[src/rtl/idex_hazard_if.sv]
// Handshake/control bundle between the pipeline stage registers and idex_hazard_ctrl.
// Latency: wires only. The master side is the pipeline and drives the ID/EX view and the stall sources.
// Backpressure: none of its own. The slave side (controller) returns enables, flush and bubble.
// The stall_cnt and flush_cnt statistics outputs exist only when HAZARD_STATS_EN is defined.
interface idex_hazard_if #(
    parameter int OP_W  = 5,
    parameter int REG_W = 9
);
    logic [OP_W-1:0]  id_opcode;
    logic [REG_W-1:0] id_rs;
    logic [REG_W-1:0] id_rt;
    logic [OP_W-1:0]  ex_opcode;
    logic [REG_W-1:0] ex_rd;
    logic             branch_taken;
    logic             mem_busy;
    logic             pc_en;
    logic             ifid_en;
    logic             ifid_flush;
    logic             idex_en;
    logic             idex_bubble;
    logic [1:0]       state;
`ifdef HAZARD_STATS_EN
    logic [15:0]      stall_cnt;
    logic [15:0]      flush_cnt;

    modport master (
        output id_opcode, id_rs, id_rt, ex_opcode, ex_rd, branch_taken, mem_busy,
        input  pc_en, ifid_en, ifid_flush, idex_en, idex_bubble, state,
        input  stall_cnt, flush_cnt
    );

    modport slave (
        input  id_opcode, id_rs, id_rt, ex_opcode, ex_rd, branch_taken, mem_busy,
        output pc_en, ifid_en, ifid_flush, idex_en, idex_bubble, state,
        output stall_cnt, flush_cnt
    );
`else
    modport master (
        output id_opcode, id_rs, id_rt, ex_opcode, ex_rd, branch_taken, mem_busy,
        input  pc_en, ifid_en, ifid_flush, idex_en, idex_bubble, state
    );

    modport slave (
        input  id_opcode, id_rs, id_rt, ex_opcode, ex_rd, branch_taken, mem_busy,
        output pc_en, ifid_en, ifid_flush, idex_en, idex_bubble, state
    );
`endif
endinterface

[src/rtl/idex_hazard_ctrl.sv]
// Pipeline sequencer for PC, IF/ID and ID/EX: handles load-use, multi-cycle EX, branch flush and memory stalls.
// Latency: all controls are combinational from state/cnt/inputs. The stage registers sample them at the next edge.
// Backpressure: mem_busy freezes everything and holds the sequence. Optional HAZARD_STATS_EN adds saturating counters.
module idex_hazard_ctrl #(
    parameter int              OP_W         = 5,
    parameter int              REG_W        = 9,
    parameter logic [OP_W-1:0] LOAD_OP      = 5'b01000,
    parameter logic [OP_W-1:0] MULTI_OP     = 5'b01100,
    parameter int              MULTI_CYCLES = 4,
    parameter int              BRANCH_SLOTS = 2
) (
    input  logic              clk,
    input  logic              rst,
    idex_hazard_if.slave      hif
);

    // The counter only ever needs to hold the larger of the two reload values.
    localparam int CNT_MAX_MC = MULTI_CYCLES - 2;
    localparam int CNT_MAX_BR = (BRANCH_SLOTS >= 2) ? (BRANCH_SLOTS - 2) : 0;
    localparam int CNT_MAX    = (CNT_MAX_MC > CNT_MAX_BR) ? CNT_MAX_MC : CNT_MAX_BR;
    localparam int CNT_W      = (CNT_MAX < 1) ? 1 : $clog2(CNT_MAX + 1);

    localparam logic [CNT_W-1:0] MC_LOAD = CNT_W'(CNT_MAX_MC);
    localparam logic [CNT_W-1:0] BR_LOAD = CNT_W'(CNT_MAX_BR);

    typedef enum logic [1:0] {
        RUN     = 2'd0,
        MC_BUSY = 2'd1,
        FLUSH   = 2'd2
    } state_t;

    state_t           state_q;
    state_t           state_d;
    logic [CNT_W-1:0] cnt_q;
    logic [CNT_W-1:0] cnt_d;

    logic pc_en_c;
    logic ifid_en_c;
    logic ifid_flush_c;
    logic idex_en_c;
    logic idex_bubble_c;
    logic load_use;

    // id_opcode is part of the ID view but does not influence sequencing.
    logic unused_id_opcode;
    assign unused_id_opcode = ^hif.id_opcode;

    // Load-use hazard: a load in EX whose destination feeds an ID source; r0 is never a hazard.
    assign load_use = (hif.ex_opcode == LOAD_OP) &&
                      (hif.ex_rd != '0) &&
                      ((hif.ex_rd == hif.id_rs) || (hif.ex_rd == hif.id_rt));

    // State and residency counter register.
    always_ff @(posedge clk) begin
        if (rst) begin
            state_q <= RUN;
            cnt_q   <= '0;
        end else begin
            state_q <= state_d;
            cnt_q   <= cnt_d;
        end
    end

    // Next-state and output decode: rst, then mem_busy, then the current-state rules.
    always_comb begin
        pc_en_c       = 1'b1;
        ifid_en_c     = 1'b1;
        ifid_flush_c  = 1'b0;
        idex_en_c     = 1'b1;
        idex_bubble_c = 1'b0;
        state_d       = state_q;
        cnt_d         = cnt_q;

        if (rst) begin
            // Front end keeps moving but loads NOPs so nothing stale survives reset.
            ifid_flush_c  = 1'b1;
            idex_bubble_c = 1'b1;
            state_d       = RUN;
            cnt_d         = '0;
        end else if (hif.mem_busy) begin
            // Whole front end frozen; sequence position is preserved.
            pc_en_c   = 1'b0;
            ifid_en_c = 1'b0;
            idex_en_c = 1'b0;
        end else begin
            case (state_q)
                RUN: begin
                    if (hif.branch_taken) begin
                        // Wrong-path instructions in IF/ID and ID are squashed.
                        ifid_flush_c  = 1'b1;
                        idex_bubble_c = 1'b1;
                        if (BRANCH_SLOTS >= 2) begin
                            cnt_d   = BR_LOAD;
                            state_d = FLUSH;
                        end
                    end else if (hif.ex_opcode == MULTI_OP) begin
                        // First frozen cycle of the multi-cycle op; the rest are counted in MC_BUSY.
                        pc_en_c   = 1'b0;
                        ifid_en_c = 1'b0;
                        idex_en_c = 1'b0;
                        cnt_d     = MC_LOAD;
                        state_d   = MC_BUSY;
                    end else if (load_use) begin
                        // Hold the consumer in ID and push a bubble into EX; the load moves on to MEM.
                        pc_en_c       = 1'b0;
                        ifid_en_c     = 1'b0;
                        idex_bubble_c = 1'b1;
                    end
                end

                MC_BUSY: begin
                    if (cnt_q != '0) begin
                        pc_en_c   = 1'b0;
                        ifid_en_c = 1'b0;
                        idex_en_c = 1'b0;
                        cnt_d     = cnt_q - 1'b1;
                    end else begin
                        // Release cycle: the op leaves EX as the next instruction enters.
                        state_d = RUN;
                    end
                end

                FLUSH: begin
                    ifid_flush_c  = 1'b1;
                    idex_bubble_c = 1'b1;
                    if (cnt_q == '0) begin
                        state_d = RUN;
                    end else begin
                        cnt_d = cnt_q - 1'b1;
                    end
                end

                default: begin
                    // Encoding 3 is never entered; recover to RUN if it ever appears.
                    state_d = RUN;
                    cnt_d   = '0;
                end
            endcase
        end
    end

    assign hif.pc_en       = pc_en_c;
    assign hif.ifid_en     = ifid_en_c;
    assign hif.ifid_flush  = ifid_flush_c;
    assign hif.idex_en     = idex_en_c;
    assign hif.idex_bubble = idex_bubble_c;
    assign hif.state       = state_q;

`ifdef HAZARD_STATS_EN
    logic [15:0] stall_q;
    logic [15:0] flush_q;

    // Saturating counts of PC-stall cycles and IF/ID flush cycles outside reset.
    always_ff @(posedge clk) begin
        if (rst) begin
            stall_q <= '0;
            flush_q <= '0;
        end else begin
            if (!pc_en_c && (stall_q != 16'hFFFF)) begin
                stall_q <= stall_q + 16'd1;
            end
            if (ifid_flush_c && (flush_q != 16'hFFFF)) begin
                flush_q <= flush_q + 16'd1;
            end
        end
    end

    assign hif.stall_cnt = stall_q;
    assign hif.flush_cnt = flush_q;
`endif

endmodule

[src/flat_wrapper.sv]
// flat-port wrapper written by rule: the top's interface ports become plain ports
module idex_hazard_ctrl_flat 
#(
    parameter int              OP_W         = 5,
    parameter int              REG_W        = 9,
    parameter logic [OP_W-1:0] LOAD_OP      = 5'b01000,
    parameter logic [OP_W-1:0] MULTI_OP     = 5'b01100,
    parameter int              MULTI_CYCLES = 4,
    parameter int              BRANCH_SLOTS = 2
)
  (clk, rst, hif_id_opcode, hif_id_rs, hif_id_rt, hif_ex_opcode, hif_ex_rd, hif_branch_taken, hif_mem_busy, hif_pc_en, hif_ifid_en, hif_ifid_flush, hif_idex_en, hif_idex_bubble, hif_state);
  idex_hazard_if #(.OP_W(OP_W), .REG_W(REG_W)) hif_i ();
  input  logic clk;
  input  logic rst;
  input wire logic [$bits(hif_i.id_opcode)-1:0] hif_id_opcode;
  input wire logic [$bits(hif_i.id_rs)-1:0] hif_id_rs;
  input wire logic [$bits(hif_i.id_rt)-1:0] hif_id_rt;
  input wire logic [$bits(hif_i.ex_opcode)-1:0] hif_ex_opcode;
  input wire logic [$bits(hif_i.ex_rd)-1:0] hif_ex_rd;
  input wire logic [$bits(hif_i.branch_taken)-1:0] hif_branch_taken;
  input wire logic [$bits(hif_i.mem_busy)-1:0] hif_mem_busy;
  output wire logic [$bits(hif_i.pc_en)-1:0] hif_pc_en;
  output wire logic [$bits(hif_i.ifid_en)-1:0] hif_ifid_en;
  output wire logic [$bits(hif_i.ifid_flush)-1:0] hif_ifid_flush;
  output wire logic [$bits(hif_i.idex_en)-1:0] hif_idex_en;
  output wire logic [$bits(hif_i.idex_bubble)-1:0] hif_idex_bubble;
  output wire logic [$bits(hif_i.state)-1:0] hif_state;
  assign hif_i.id_opcode = hif_id_opcode;
  assign hif_i.id_rs = hif_id_rs;
  assign hif_i.id_rt = hif_id_rt;
  assign hif_i.ex_opcode = hif_ex_opcode;
  assign hif_i.ex_rd = hif_ex_rd;
  assign hif_i.branch_taken = hif_branch_taken;
  assign hif_i.mem_busy = hif_mem_busy;
  assign hif_pc_en = hif_i.pc_en;
  assign hif_ifid_en = hif_i.ifid_en;
  assign hif_ifid_flush = hif_i.ifid_flush;
  assign hif_idex_en = hif_i.idex_en;
  assign hif_idex_bubble = hif_i.idex_bubble;
  assign hif_state = hif_i.state;
  idex_hazard_ctrl #(.OP_W(OP_W), .REG_W(REG_W), .LOAD_OP(LOAD_OP), .MULTI_OP(MULTI_OP), .MULTI_CYCLES(MULTI_CYCLES), .BRANCH_SLOTS(BRANCH_SLOTS)) u_core (.clk(clk), .rst(rst), .hif(hif_i));
endmodule
[config.mk]
export PLATFORM = asap7
export DESIGN_NAME = idex_hazard_ctrl_flat
export DESIGN_NICKNAME = d
export VERILOG_FILES = /design/src/rtl/idex_hazard_if.sv /design/src/rtl/idex_hazard_ctrl.sv /design/src/flat_wrapper.sv
export SDC_FILE = /design/constraint.sdc
export NUM_CORES = 1
export LEC_CHECK = 0
export BUFFER_PORTS_ARGS = -buffer_cell BUFx2_ASAP7_75t_R
export CAP_MARGIN = 10
export CORE_MARGIN = 2.5
export CORE_UTILIZATION = 43
export CORNER = BC
export DETAILED_ROUTE_END_ITERATION = 16
export MAX_ROUTING_LAYER = M5
export PLACE_DENSITY = 0.92
export SETUP_SLACK_MARGIN = 40.0
export SLEW_MARGIN = 20
export SYNTH_ARGS = -nofsm -noshare
export SYNTH_HDL_FRONTEND = slang
export SYNTH_SLANG_ARGS = --single-unit
[constraint.sdc]
# times in ps, capacitances in fF
create_clock -name clk -period 218 [get_ports clk]
set_input_delay 32.7 -clock clk [delete_from_list [all_inputs] [get_ports clk]]
set_output_delay 32.7 -clock clk [all_outputs]
set_load 2 [all_outputs]
==> impl_results.md, run 1 <==
- Status: complete, no violations
- Synth warn: 1
- Buffers on Ports: 42
- Relative slew margins: 89.4%
- Worst Path Buf+Inv: 2
- Worst setup margin: about 19 ps
- Mean Syn Cell Area: about 0.11 µm²
- Clock Skews: around 1 ps
- Critical path's largest stage delay: about 29 ps
- Clock Tree Buf Depth: 2
- CTS tree: done
- N_diodes: 0
- Crit-path cells: BUFx12f, XOR2x2, OR4x1, OR4x1, OA21x2, OA21x2, BUFx3
- Final setup vio count: 0
- Pin count of the biggest net entering global routing: 7
- Die Wd: approximately 9.7 µm
- Slew Limit Fails: 0
- # hold bufs at CTS: 0
- Sw Share: 31.3%
- DP Area: 13.2 µm²
- Leak: a little under 10 nW
- Cell-internal power: roughly 0.000096 W
- Layout cell share with drive strength beyond 1: between 50% and 60%
- # fillers: between 100 and 150
- Root Driver: BUFx2
- Netlist cell types: 27
- Fin Hold WS: 17.4 ps
- Final std cells w/o fill: roughly 160
- P&R area growth vs syn: 54.0%
- Drt via density: 5.82
- Cell Area, Synth: 9.32 µm²
- Vias in the first global route: 1025
- Die height: 9.65 µm
- Hpwl dp: around 270 µm
- Unrepaired setup endpoints after global routing: true
- DR iter-0 viols: 6
- Max Fclk: around 5 GHz
- Final Cycle Share: between 90% and 100%
- Syn_nets: roughly 120
- Critical path type: input pin to output port
- Initial Util: between 40% and 50%
- GPL Wtd Cong: 0.471
- Critical path's slowest cell: OR4x1
- Placed cell count: 154
- DRC violations left: 0
- Nets: 170
- Peak supply drop: around 0.0027 V
- Num ports: 48
- Worst skew pair latency: ~25 ps
- CP Capture Type: output port
- Core box area: ~20 µm²
- Critical path arrival: between 150 and 200 ps
- Hold Vio Cnt, Final: 0
- Power per cell area: approximately 10000 mW/mm²
- Startpoint Class: input pin
- Place WS: approximately 12 ps
- Per-cell routed wire length: about 2.0 µm
- FF+latch count, synth: 4
- GRT Residual Overflow: 0
- CP max FO: 3
- Clk pwr share: around a fifth
- Psw: roughly 0.000044 W
- Sequential area share after synthesis: between 10 and 15%
- Least-Margin Pin Slew: between 30 and 40 ps
- Post-route design area: roughly 14 µm²
- Post-Syn Instances: ~80
- Vias: 925
- Minimum clock period after layout: 199 ps
- Routed WL: between 300 and 400 µm
- Combinational share of power: roughly 57%
- Power share of the sequential group: 21.8%
- Clk slew on worst S/H paths: roughly 6.9 ps
- Antenna viol nets, final: 0
- Worst hold path type: input pin to register
- Total negative setup slack: 0 ps
- DRT Pass-1 Iters: 2
- # rows: 16
- H-tree levels: 1
- Worst EP required: roughly 190 ps
- R2r setup slk: 63 ps
- # Max-Cap Violations: 0
- TritonCTS Buffers: 3
- GRT Overall Usage: 5.51%
- Die ar.: 93.2 µm²
- CP delay by family, top: simple AND/OR/NAND/NOR gates
- First-pass GRT wire length: approximately 500 µm
- CTS Sinks: 4
-- state kept, by name (all words and copies together), names as in the netlist --
name,count
u_core.hif.state,2
u_core.cnt_q,2
-- synthesized netlist by cell type --
cell       n  area, µm²
XOR2x1     3      0.525
NAND3x1    1      0.160
OR4x2      1      0.117
NAND2x1    4      0.350
OAI22x1    2      0.292
AND3x1     4      0.350
AO21x1     7      0.612
OAI21x1    1      0.117
DFFHQNx1   4       1.17
OA21x2     4      0.408
XNOR2x2    4      0.642
AND5x1     1      0.117
NOR2x1     3      0.262
XOR2x2     8       1.28
AOI22x1    1      0.146
OR2x2      1     0.0875
AO221x1    2      0.292
BUFx3      2      0.175
OR3x1      2      0.175
OA211x2    2      0.233
OR4x1      5      0.510
OR5x1      2      0.233
AND2x2     1     0.0875
INVx3      1     0.0729
INVx1     12      0.525
BUFx2      2      0.146
AOI21x1    2      0.233
-- metrics by stage --
stage	power, W	util (%)
2_1_floorplan	0.0000776	-
3_3_place_gp	0.000102	66.4
3_5_place_dp	0.000103	66.4
4_1_cts	0.000140	72.4
5_1_grt	0.000145	72.4
6_report	0.000140	72.4
-- cells in the final DEF, fill, tap and decap left out, types with 3 or more instances in the layout --
| cell type | synthesis | layout |
|---|---|---|
| OR4x1 | 5 | 5 |
| INVx1 | 12 | 12 |
| AND3x1 | 4 | 4 |
| XOR2x2 | 8 | 8 |
| AO21x1 | 7 | 7 |
| XOR2x1 | 3 | 3 |
| BUFx4f | 0 | 3 |
| BUFx3 | 2 | 13 |
| XNOR2x2 | 4 | 4 |
| NAND2x1 | 4 | 4 |
| DFFHQNx1 | 4 | 4 |
| NOR2x1 | 3 | 3 |
| OA21x2 | 4 | 4 |
| BUFx2 | 2 | 29 |
-- what timing repair did --
| item | 4_1_cts | 5_1_grt |
|---|---|---|
| resized for setup | 29 | 0 |
| setup buffers | 2 | 0 |
| setup endpoints to repair | 4 | 5 |
| pin swaps | 15 | 3 |
-- final cells by class --
cell class                 instances  area [µm²]  share of cell area (%)
timing repair buffer              46        4.20                    29.3
sequential                         4        1.17                    8.13
tap                               32       0.933                    6.50
inverter                          13       0.598                    4.17
clock buffer                       3       0.219                    1.52
multi-input combinational         61        7.23                    50.4
-- routing by layer --
layer | track usage, % | wire length (µm) | vias to the layer above
M1 | - | - | 371
M5 | 4.62 | 69 | 0
M2 | 5.82 | 75 | 440
M7 | - | 0 | -
M4 | 2.55 | 43 | 41
M3 | 8.14 | 131 | 73
M6 | - | 0 | 0
-- power groups by stage --
stage                     Combinational [W]  Clock [W]  Sequential (W)
after floorplan                   0.0000471          0       0.0000305
after global placement            0.0000714          0       0.0000310
after detailed placement          0.0000723          0       0.0000311
after CTS                         0.0000799  0.0000294       0.0000306
after global routing              0.0000834  0.0000312       0.0000306
final                             0.0000802  0.0000295       0.0000306
-- final timing paths --
path | from | end | depth (start not counted)
max | hif_ex_rd[7] | hif_ifid_en | 7
min | rst | u_core.cnt_q[1]$_SDFFE_PP0P_ | 2
max reg2reg | u_core.hif.state[0]$_SDFFE_PP0P_ | u_core.hif.state[0]$_SDFFE_PP0P_ | 5
min reg2reg | u_core.cnt_q[1]$_SDFFE_PP0P_ | u_core.cnt_q[1]$_SDFFE_PP0P_ | 2
-- cells by family after synthesis --
| logic type | after synthesis | synth area share [%] |
|---|---|---|
| xor+xnor | 15 | 26.3 |
| compound gates | 21 | 25.0 |
| buf+inv | 17 | 9.86 |
| flops | 4 | 12.5 |
| simple gates | 25 | 26.3 |
(Power assumes the default switching activity.)
==> run 2, diff against run 1 <==
--- a/config.mk
+++ b/config.mk
@@ -5,14 +5,15 @@
 export SDC_FILE = /design/constraint.sdc
 export NUM_CORES = 1
 export LEC_CHECK = 0
+export ABC_AREA = 1
 export BUFFER_PORTS_ARGS = -buffer_cell BUFx2_ASAP7_75t_R
 export CAP_MARGIN = 10
 export CORE_MARGIN = 2.5
-export CORE_UTILIZATION = 43
+export CORE_UTILIZATION = 45
 export CORNER = BC
 export DETAILED_ROUTE_END_ITERATION = 16
 export MAX_ROUTING_LAYER = M5
-export PLACE_DENSITY = 0.92
+export PLACE_DENSITY = 0.89
 export SETUP_SLACK_MARGIN = 40.0
 export SLEW_MARGIN = 20
 export SYNTH_ARGS = -nofsm -noshare
==> run 2 against run 1 <==
Final area rose by 28%. Synthesized area increased by 43%. Global-route usage shrank 0.65 points. Critical path type is now register to output port. Count of clock-buffer cells in the layout did not move. Clock skew is 0.31 ps lower. Critical endpoint unchanged. Synthesized cell count is 41% higher. Hold slack better by 5.0 ps. Die area grew 17%. Utilization down 5.2 points. Combinational power rose by 18%.
==> impl_results.md, run 2 <==
- Status: complete, no violations
- Core box area: 27.4 µm² (+38%)
- Synth cell count leaders: INVx1 (15), XOR2x2 (14), NOR2x1 (13)
- Path depth of the worst reg2reg path: 7 (+2)
- Buffers on Ports: 42 (unchanged)
- Clk slew on worst S/H paths: 7 ps (about the same)
- DR iter-0 viols: 6 (unchanged)
- Mean Syn Cell Area: 0.115 µm² (+0.77%)
- R2r setup slk: 53 ps (-10 ps)
- Worst EP required: 185 ps (about the same)
- Worst skew pair latency: 25 ps (about the same)
- Clock Skews: 0.672 ps (-0.312 ps)
- Most used DFF post-synth: DFFHQNx1
- Worst hold path type: input pin to register
- Hold EP: u_core.cnt_q[0]$_SDFFE_PP0P_
- Hpwl dp: 309 µm (+16%)
- FF-to-FF Start: u_core.hif.state[0]$_SDFFE_PP0P_
- GPL Wtd Cong: 0.504 (+6.9%)
- Netlist cell types: 24 (-11%)
- N_diodes: 0 (unchanged)
- Relative slew margins: 86.3% (-3.1 points)
- P&R area growth vs syn: 38.8%
- Root Driver: BUFx2
- XOR/XNOR Fraction of Synth Area: 31.4% (+5.1 points)
- # fillers: 144 (+36%)
- H-tree levels: 1 (unchanged)
- Power per cell area: 8270 mW/mm² (-15%)
- Total negative setup slack: 0 ps (unchanged)
- Async SR Flop Fraction: 0% (unchanged)
- Syn_nets: 157 (+28%)
- M2 Wirelength: 108 µm (+44%)
- Startpoint Class: register
- Die Wd: 10.4 µm (+8.1%)
- Drt via density: 5.37 (-7.7%)
- Synth warn: 1 (unchanged)
- Peak supply drop: 0.00341 V (+29%)
- Largest family of logic cells by synthesized area: simple AND/OR/NAND/NOR gates
- FF+latch count, synth: 4 (unchanged)
- Vias in the first global route: 1165 (+14%)
- Max Fclk: 5.10 GHz (+1.2%)
- RR Endpoint: u_core.hif.state[1]$_SDFFE_PP0P_
- Critical path type: register to output port
- Pin count of the biggest net entering global routing: 7 (unchanged)
- Unrepaired setup endpoints after global routing: true
- Antenna viol nets, final: 0 (unchanged)
- CP max FO: 4 (+1)
- DRC violations left: 0 (unchanged)
- Simple-Gate Fraction of Synth Area: 38.4% (+12 points)
- Nets: 207 (+22%)
- Clock Tree Buf Depth: 2 (unchanged)
- Die height: 10.4 µm (+8.1%)
- Min-delay src: rst
- Cell taking the most area after synthesis: XOR2x2
- CTS tree: done
- Critical path arrival: 164 ps (-2 ps)
- TritonCTS Buffers: 3 (unchanged)
- Cell Area, Synth: 13.3 µm² (+43%)
- Least-Margin Pin Slew: 43.8 ps (+10.0 ps)
- Post-synth top area share: 16.9% (+3.1 points)
- Count leader, synth: INVx1
- M4 routed WL: 33 µm (-23%)
- Final setup vio count: 0 (unchanged)
- # rows: 19 (+3)
- Post-Syn Instances: 116 (+41%)
- Most common cell after layout, fill and taps aside: BUFx2
- Num ports: 48 (unchanged)
- Die ar.: 109 µm² (+17%)
- Hold Vio Cnt, Final: 0 (unchanged)
- Ranking of synthesized cells by area: XOR2x2 (17%), XNOR2x2 (14%), DFFHQNx1 (8.8%), NOR2x1 (8.6%), NAND2x1 (7.9%)
- Slew Limit Fails: 0 (unchanged)
- Worst Hold Path Cells: 2 (unchanged)
- Post-synthesis compound-gate area fraction: 13.0% (-12 points)
- Per-cell routed wire length: 1.67 µm (-17%)
- GRT Residual Overflow: 0 (unchanged)
- # Max-Cap Violations: 0 (unchanged)
- Fin util: 67.2% (-5.2 points)
- First-pass GRT wire length: 532 µm (+9.5%)
- Layout cell share with drive strength beyond 1: 59.8% (+3.9 points)
- GRT Overall Usage: 4.86% (-0.65 points)
- Sequential area share after synthesis: 8.78% (-3.7 points)
- Routed WL: 337 µm (+6.0%)
- Vias: 1085 (+17%)
- Leak: 13.1 nW (+35%)
- M3 routed WL: 156 µm (+19%)
- Final Cycle Share: 90.0% (-1.1 points)
- CP Capture Type: output port
- Adder-cell share of the synthesized area: 0% (unchanged)
- CTS Sinks: 4 (unchanged)
- Most frequent cells in the layout: BUFx2 (40), XOR2x2 (14)
- DRT Pass-1 Iters: 3 (+1)
- Initial Util: 48.4% (+1.4 points)
- Minimum clock period after layout: 196 ps (-2.43 ps)
## run 2: cell count changes in the layout (fill, tap and decap cells not counted), moves of 5 or more
cell / before / now
INVx2: 0 / 6
NOR2x1: 3 / 12
NAND2x1: 4 / 12
NAND3x1: 1 / 6
XOR2x2: 8 / 14
BUFx2: 29 / 40
AOI21x1: 2 / 8
XNOR2x2: 4 / 12
## run 2: report_power, final
part	switching [W]	total, W	internal (W)
Sequential	0.000000734	0.0000296	0.0000289
Clock	0.0000101	0.0000282	0.0000181
Combinational	0.0000420	0.0000946	0.0000526
## run 2: worst max path at each step
| stage | from | to | slack (ps) |
|---|---|---|---|
| after floorplan | u_core.hif.state[1]$_SDFFE_PP0P_ | hif_pc_en | 42 |
| after global placement | hif_ex_rd[8] | hif_pc_en | 32 |
| after detailed placement | hif_ex_rd[8] | hif_ifid_en | 29 |
| after CTS | u_core.hif.state[1]$_SDFFE_PP0P_ | hif_ifid_en | 23 |
| after global routing | u_core.hif.state[1]$_SDFFE_PP0P_ | hif_ifid_en | 16 |
| final | u_core.hif.state[1]$_SDFFE_PP0P_ | hif_ifid_en | 22 |
## run 2: per-stage QoR
stage | worst slack (ps) | std cells | hold WS, ps | total power (W) | cell area [µm²]
floorplan | 42.0 | 116 | 39.9 | 0.0000928 | 13.3
global placement | 31.5 | 193 | 48.1 | 0.000119 | 17.2
detailed placement | 29.1 | 193 | 48.7 | 0.000120 | 17.2
CTS | 22.6 | 201 | 22.4 | 0.000153 | 18.3
global route | 15.7 | 202 | 23.1 | 0.000157 | 18.4
finish | 21.8 | 202 | 22.4 | 0.000152 | 18.4
## run 2: cell families (layout without fill, tap and decap cells)
logic type	after synthesis	count (layout)
flops	4	4
simple gates	48	48
buf+inv	22	70
compound gates	16	16
xor+xnor	26	26
## run 2: final cells by class
cell class / instances / area [µm²] / area share, %
multi-input cells: 90 / 11.2 / 60.6
repair buffers: 48 / 3.78 / 20.5
flip-flops and latches: 4 / 1.20 / 6.49
clock buffers: 3 / 0.219 / 1.19
inverters: 19 / 0.962 / 5.22
well taps: 38 / 1.11 / 6.01
## run 2: worst max-delay path, cell delays in order, from the launching register on
cell and delay (ps):
DFFHQNx2 48, AND3x4 23, AO21x1 19, NAND2x1 10, AOI21x1 10, AOI21x1 13
BUFx3 16
## run 2: what timing repair did
item,in CTS,in global routing
hold buffers,0,0
pin swaps,3,1
gates resized for setup,13,3
setup buffers,5,1
endpoints found under the setup margin,5,5
cloned,0,0
## run 2: routing by layer
layer	GRT usage, %	up-vias	share of wire [%]
M1	-	457	-
M2	5.95	540	32
M3	7.81	64	46
M4	1.65	24	9.8
M5	2.88	0	11
M6	-	0	0
M7	-	-	0
==> run 3, diff against run 2 <==
--- a/config.mk
+++ b/config.mk
@@ -11,6 +11,7 @@
 export CORE_MARGIN = 2.5
 export CORE_UTILIZATION = 45
 export CORNER = BC
+export CTS_BUF_LIST = BUFx8_ASAP7_75t_R
 export DETAILED_ROUTE_END_ITERATION = 16
 export MAX_ROUTING_LAYER = M5
 export PLACE_DENSITY = 0.89
==> run 3 against run 2 <==
Worst setup slack worse by 4.6 ps. Final area grew 1.7%. Global-route usage about the same. Clock skew is 0.34 ps lower. Sequential share of layout area shrank 0.11 points. First-iteration DRC count fell by 67%. Critical path type unchanged. Critical endpoint unchanged.
==> impl_results.md, run 3 (same netlist as run 2, synthesis figures left out) <==
- Status: complete, no violations
- # Max-Cap Violations: 0 (unchanged)
- DR iter-0 viols: 2 (-4)
- # rows: 19 (unchanged)
- TritonCTS Buffers: 3 (unchanged)
- DRT Pass-1 Iters: 3 (unchanged)
- Hpwl dp: 309 µm (unchanged)
- Slew Limit Fails: 0 (unchanged)
- Crit-path cells: AND3x4, AO21x1, NAND2x1, AOI21x1, AOI21x1, BUFx3
- DRC violations left: 0 (unchanged)
- Total negative setup slack: 0 ps (unchanged)
- Post-route design area: 18.7 µm² (+1.7%)
- GPL Wtd Cong: 0.504 (unchanged)
- Critical path type: register to output port
- Worst EP required: 185 ps (about the same)
- Path depth of the worst reg2reg path: 7 (unchanged)
- Clock Tree Buf Depth: 2 (unchanged)
- Num ports: 48 (unchanged)
- Crit path depth: 6 (unchanged)
- Max Fclk: 4.98 GHz (-2.3%)
- Peak supply drop: 0.00627 V (+84%)
- Least-Margin Pin Slew: 41.7 ps (-2.12 ps)
- # hold bufs at CTS: 0 (unchanged)
- Buffers on Ports: 42 (unchanged)
- Antenna viol nets, final: 0 (unchanged)
- Critical path's largest stage delay: 47 ps (about the same)
- Minimum clock period after layout: 201 ps (+4.61 ps)
- Clock Skews: 0.330 ps (-0.342 ps)
- Startpoint Class: register
- Worst skew pair latency: 30 ps (+6 ps)
- R2r setup slk: 52 ps (about the same)
- CP delay by family, top: flip-flops
- Leak: 13.4 nW (+2.5%)
- Crit path top cell by count: AOI21x1
- Die Wd: 10.4 µm (unchanged)
- Root Driver: BUFx8
- Unrepaired setup endpoints after global routing: true
- Core box area: 27.4 µm² (unchanged)
- N_diodes: 0 (unchanged)
- First-pass GRT wire length: 534 µm (+0.38%)
- Per-cell routed wire length: 1.67 µm (+0.30%)
- Die ar.: 109 µm² (unchanged)
- RR Endpoint: u_core.hif.state[1]$_SDFFE_PP0P_
- Worst hold path type: input pin to register
- Crit path launch: u_core.hif.state[1]$_SDFFE_PP0P_
- CP max FO: 4 (unchanged)
- H-tree levels: 1 (unchanged)
- Register area: 1.20 µm² (unchanged)
- FF-to-FF Start: u_core.hif.state[0]$_SDFFE_PP0P_
- Final setup vio count: 0 (unchanged)
- Vias: 1075 (-0.92%)
- Crit path to: hif_ifid_en
- # fillers: 142 (-1.4%)
- CP Capture Type: output port
- DP Area: 17.2 µm² (unchanged)
- Final Cycle Share: 92.1% (+2.1 points)
- Fin Hold WS: 17.0 ps (-5.36 ps)
- Relative slew margins: 87.0% (+0.66 points)
- Nets: 207 (unchanged)
- GRT Overall Usage: 4.89% (+0.033 points)
- GRT Residual Overflow: 0 (unchanged)
- Die height: 10.4 µm (unchanged)
- Vias in the first global route: 1165 (unchanged)
- Most common cell after layout, fill and taps aside: BUFx2
- Layout cell share with drive strength beyond 1: 59.8% (unchanged)
- Drt via density: 5.32 (-0.92%)
- Worst Hold Path Cells: 2 (unchanged)
- Worst Path Buf+Inv: 1 (unchanged)
- Total power draw: 0.000198 W (+30%)
- Critical path's slowest cell: DFFHQNx2
- Critical path arrival: 168 ps (+5 ps)
- Most frequent cells in the layout: BUFx2 (37), XOR2x2 (14)
- Power per cell area: 10600 mW/mm² (+28%)
- CTS Sinks: 4 (unchanged)
- Hold Vio Cnt, Final: 0 (unchanged)
- Initial Util: 48.4% (unchanged)
- Multi-input gate area: 11.2 µm² (unchanged)
- Pin count of the biggest net entering global routing: 7 (unchanged)
- CTS tree: done
- P&R area growth vs syn: 41.1%
- Routed WL: 338 µm (+0.30%)
- Clk slew on worst S/H paths: 6 ps (about the same)
run 3: cell types whose count changed in the layout (fill, tap and decap cells not counted):
cell	change
BUFx2	-3
BUFx8	+3
run 3: worst min-delay path by stage:
| stage | startpoint | slack (ps) | endpoint |
|---|---|---|---|
| 2_1_floorplan | hif_mem_busy | 40 | u_core.cnt_q[1]$_SDFFE_PP0P_ |
| 3_3_place_gp | rst | 48 | u_core.cnt_q[0]$_SDFFE_PP0P_ |
| 3_5_place_dp | rst | 49 | u_core.cnt_q[0]$_SDFFE_PP0P_ |
| 4_1_cts | rst | 17 | u_core.cnt_q[0]$_SDFFE_PP0P_ |
| 5_1_grt | rst | 17 | u_core.cnt_q[0]$_SDFFE_PP0P_ |
| 6_report | rst | 17 | u_core.cnt_q[0]$_SDFFE_PP0P_ |
run 3: routing by layer:
metal | vias to the layer above | GRT usage (%) | wire (µm) | share of wire (%)
M6 | 0 | - | 0 | 0
M4 | 24 | 1.86 | 35 | 10
M1 | 457 | - | - | -
M3 | 71 | 7.78 | 155 | 46
M5 | 0 | 2.77 | 38 | 11
M7 | - | - | 0 | 0
M2 | 523 | 6.01 | 108 | 32
run 3: report_power, final:
part	internal, W	switching, W
Clock	0.0000618	0.0000118
Sequential	0.0000289	0.000000695
Combinational	0.0000526	0.0000420
run 3: worst reg2reg max path, delay by kind of cell, from the launching register on:
family	cells	stage delay, ps
xor gates and xnor gates	1	29
buffers and inverters	3	39
AOI/OAI and AO/OA	2	26
DFF	1	44
and+or+nand+nor	1	16
run 3: area by class of cell:
class	instances	area share, %
multi-input combinational	90	59.6
timing repair buffer	48	20.2
sequential	4	6.38
tap	38	5.91
inverter	19	5.14
clock buffer	3	2.80
run 3: per-stage QoR:
stage	setup WS [ps]	cells	utilization, %
after floorplan	42.0	116	-
after CTS	16.9	201	67.7
after detailed placement	29.1	193	62.8
after global placement	31.5	193	62.8
after global routing	10.0	202	68.3
final	17.2	202	68.3
run 3: repair_timing:
| item | in CTS | in global routing |
|---|---|---|
| setup buffers | 5 | 1 |
| gates resized for setup | 13 | 3 |
| pin swaps | 3 | 1 |
| endpoints found under the setup margin | 5 | 5 |
| hold endpoints to repair | 0 | 0 |
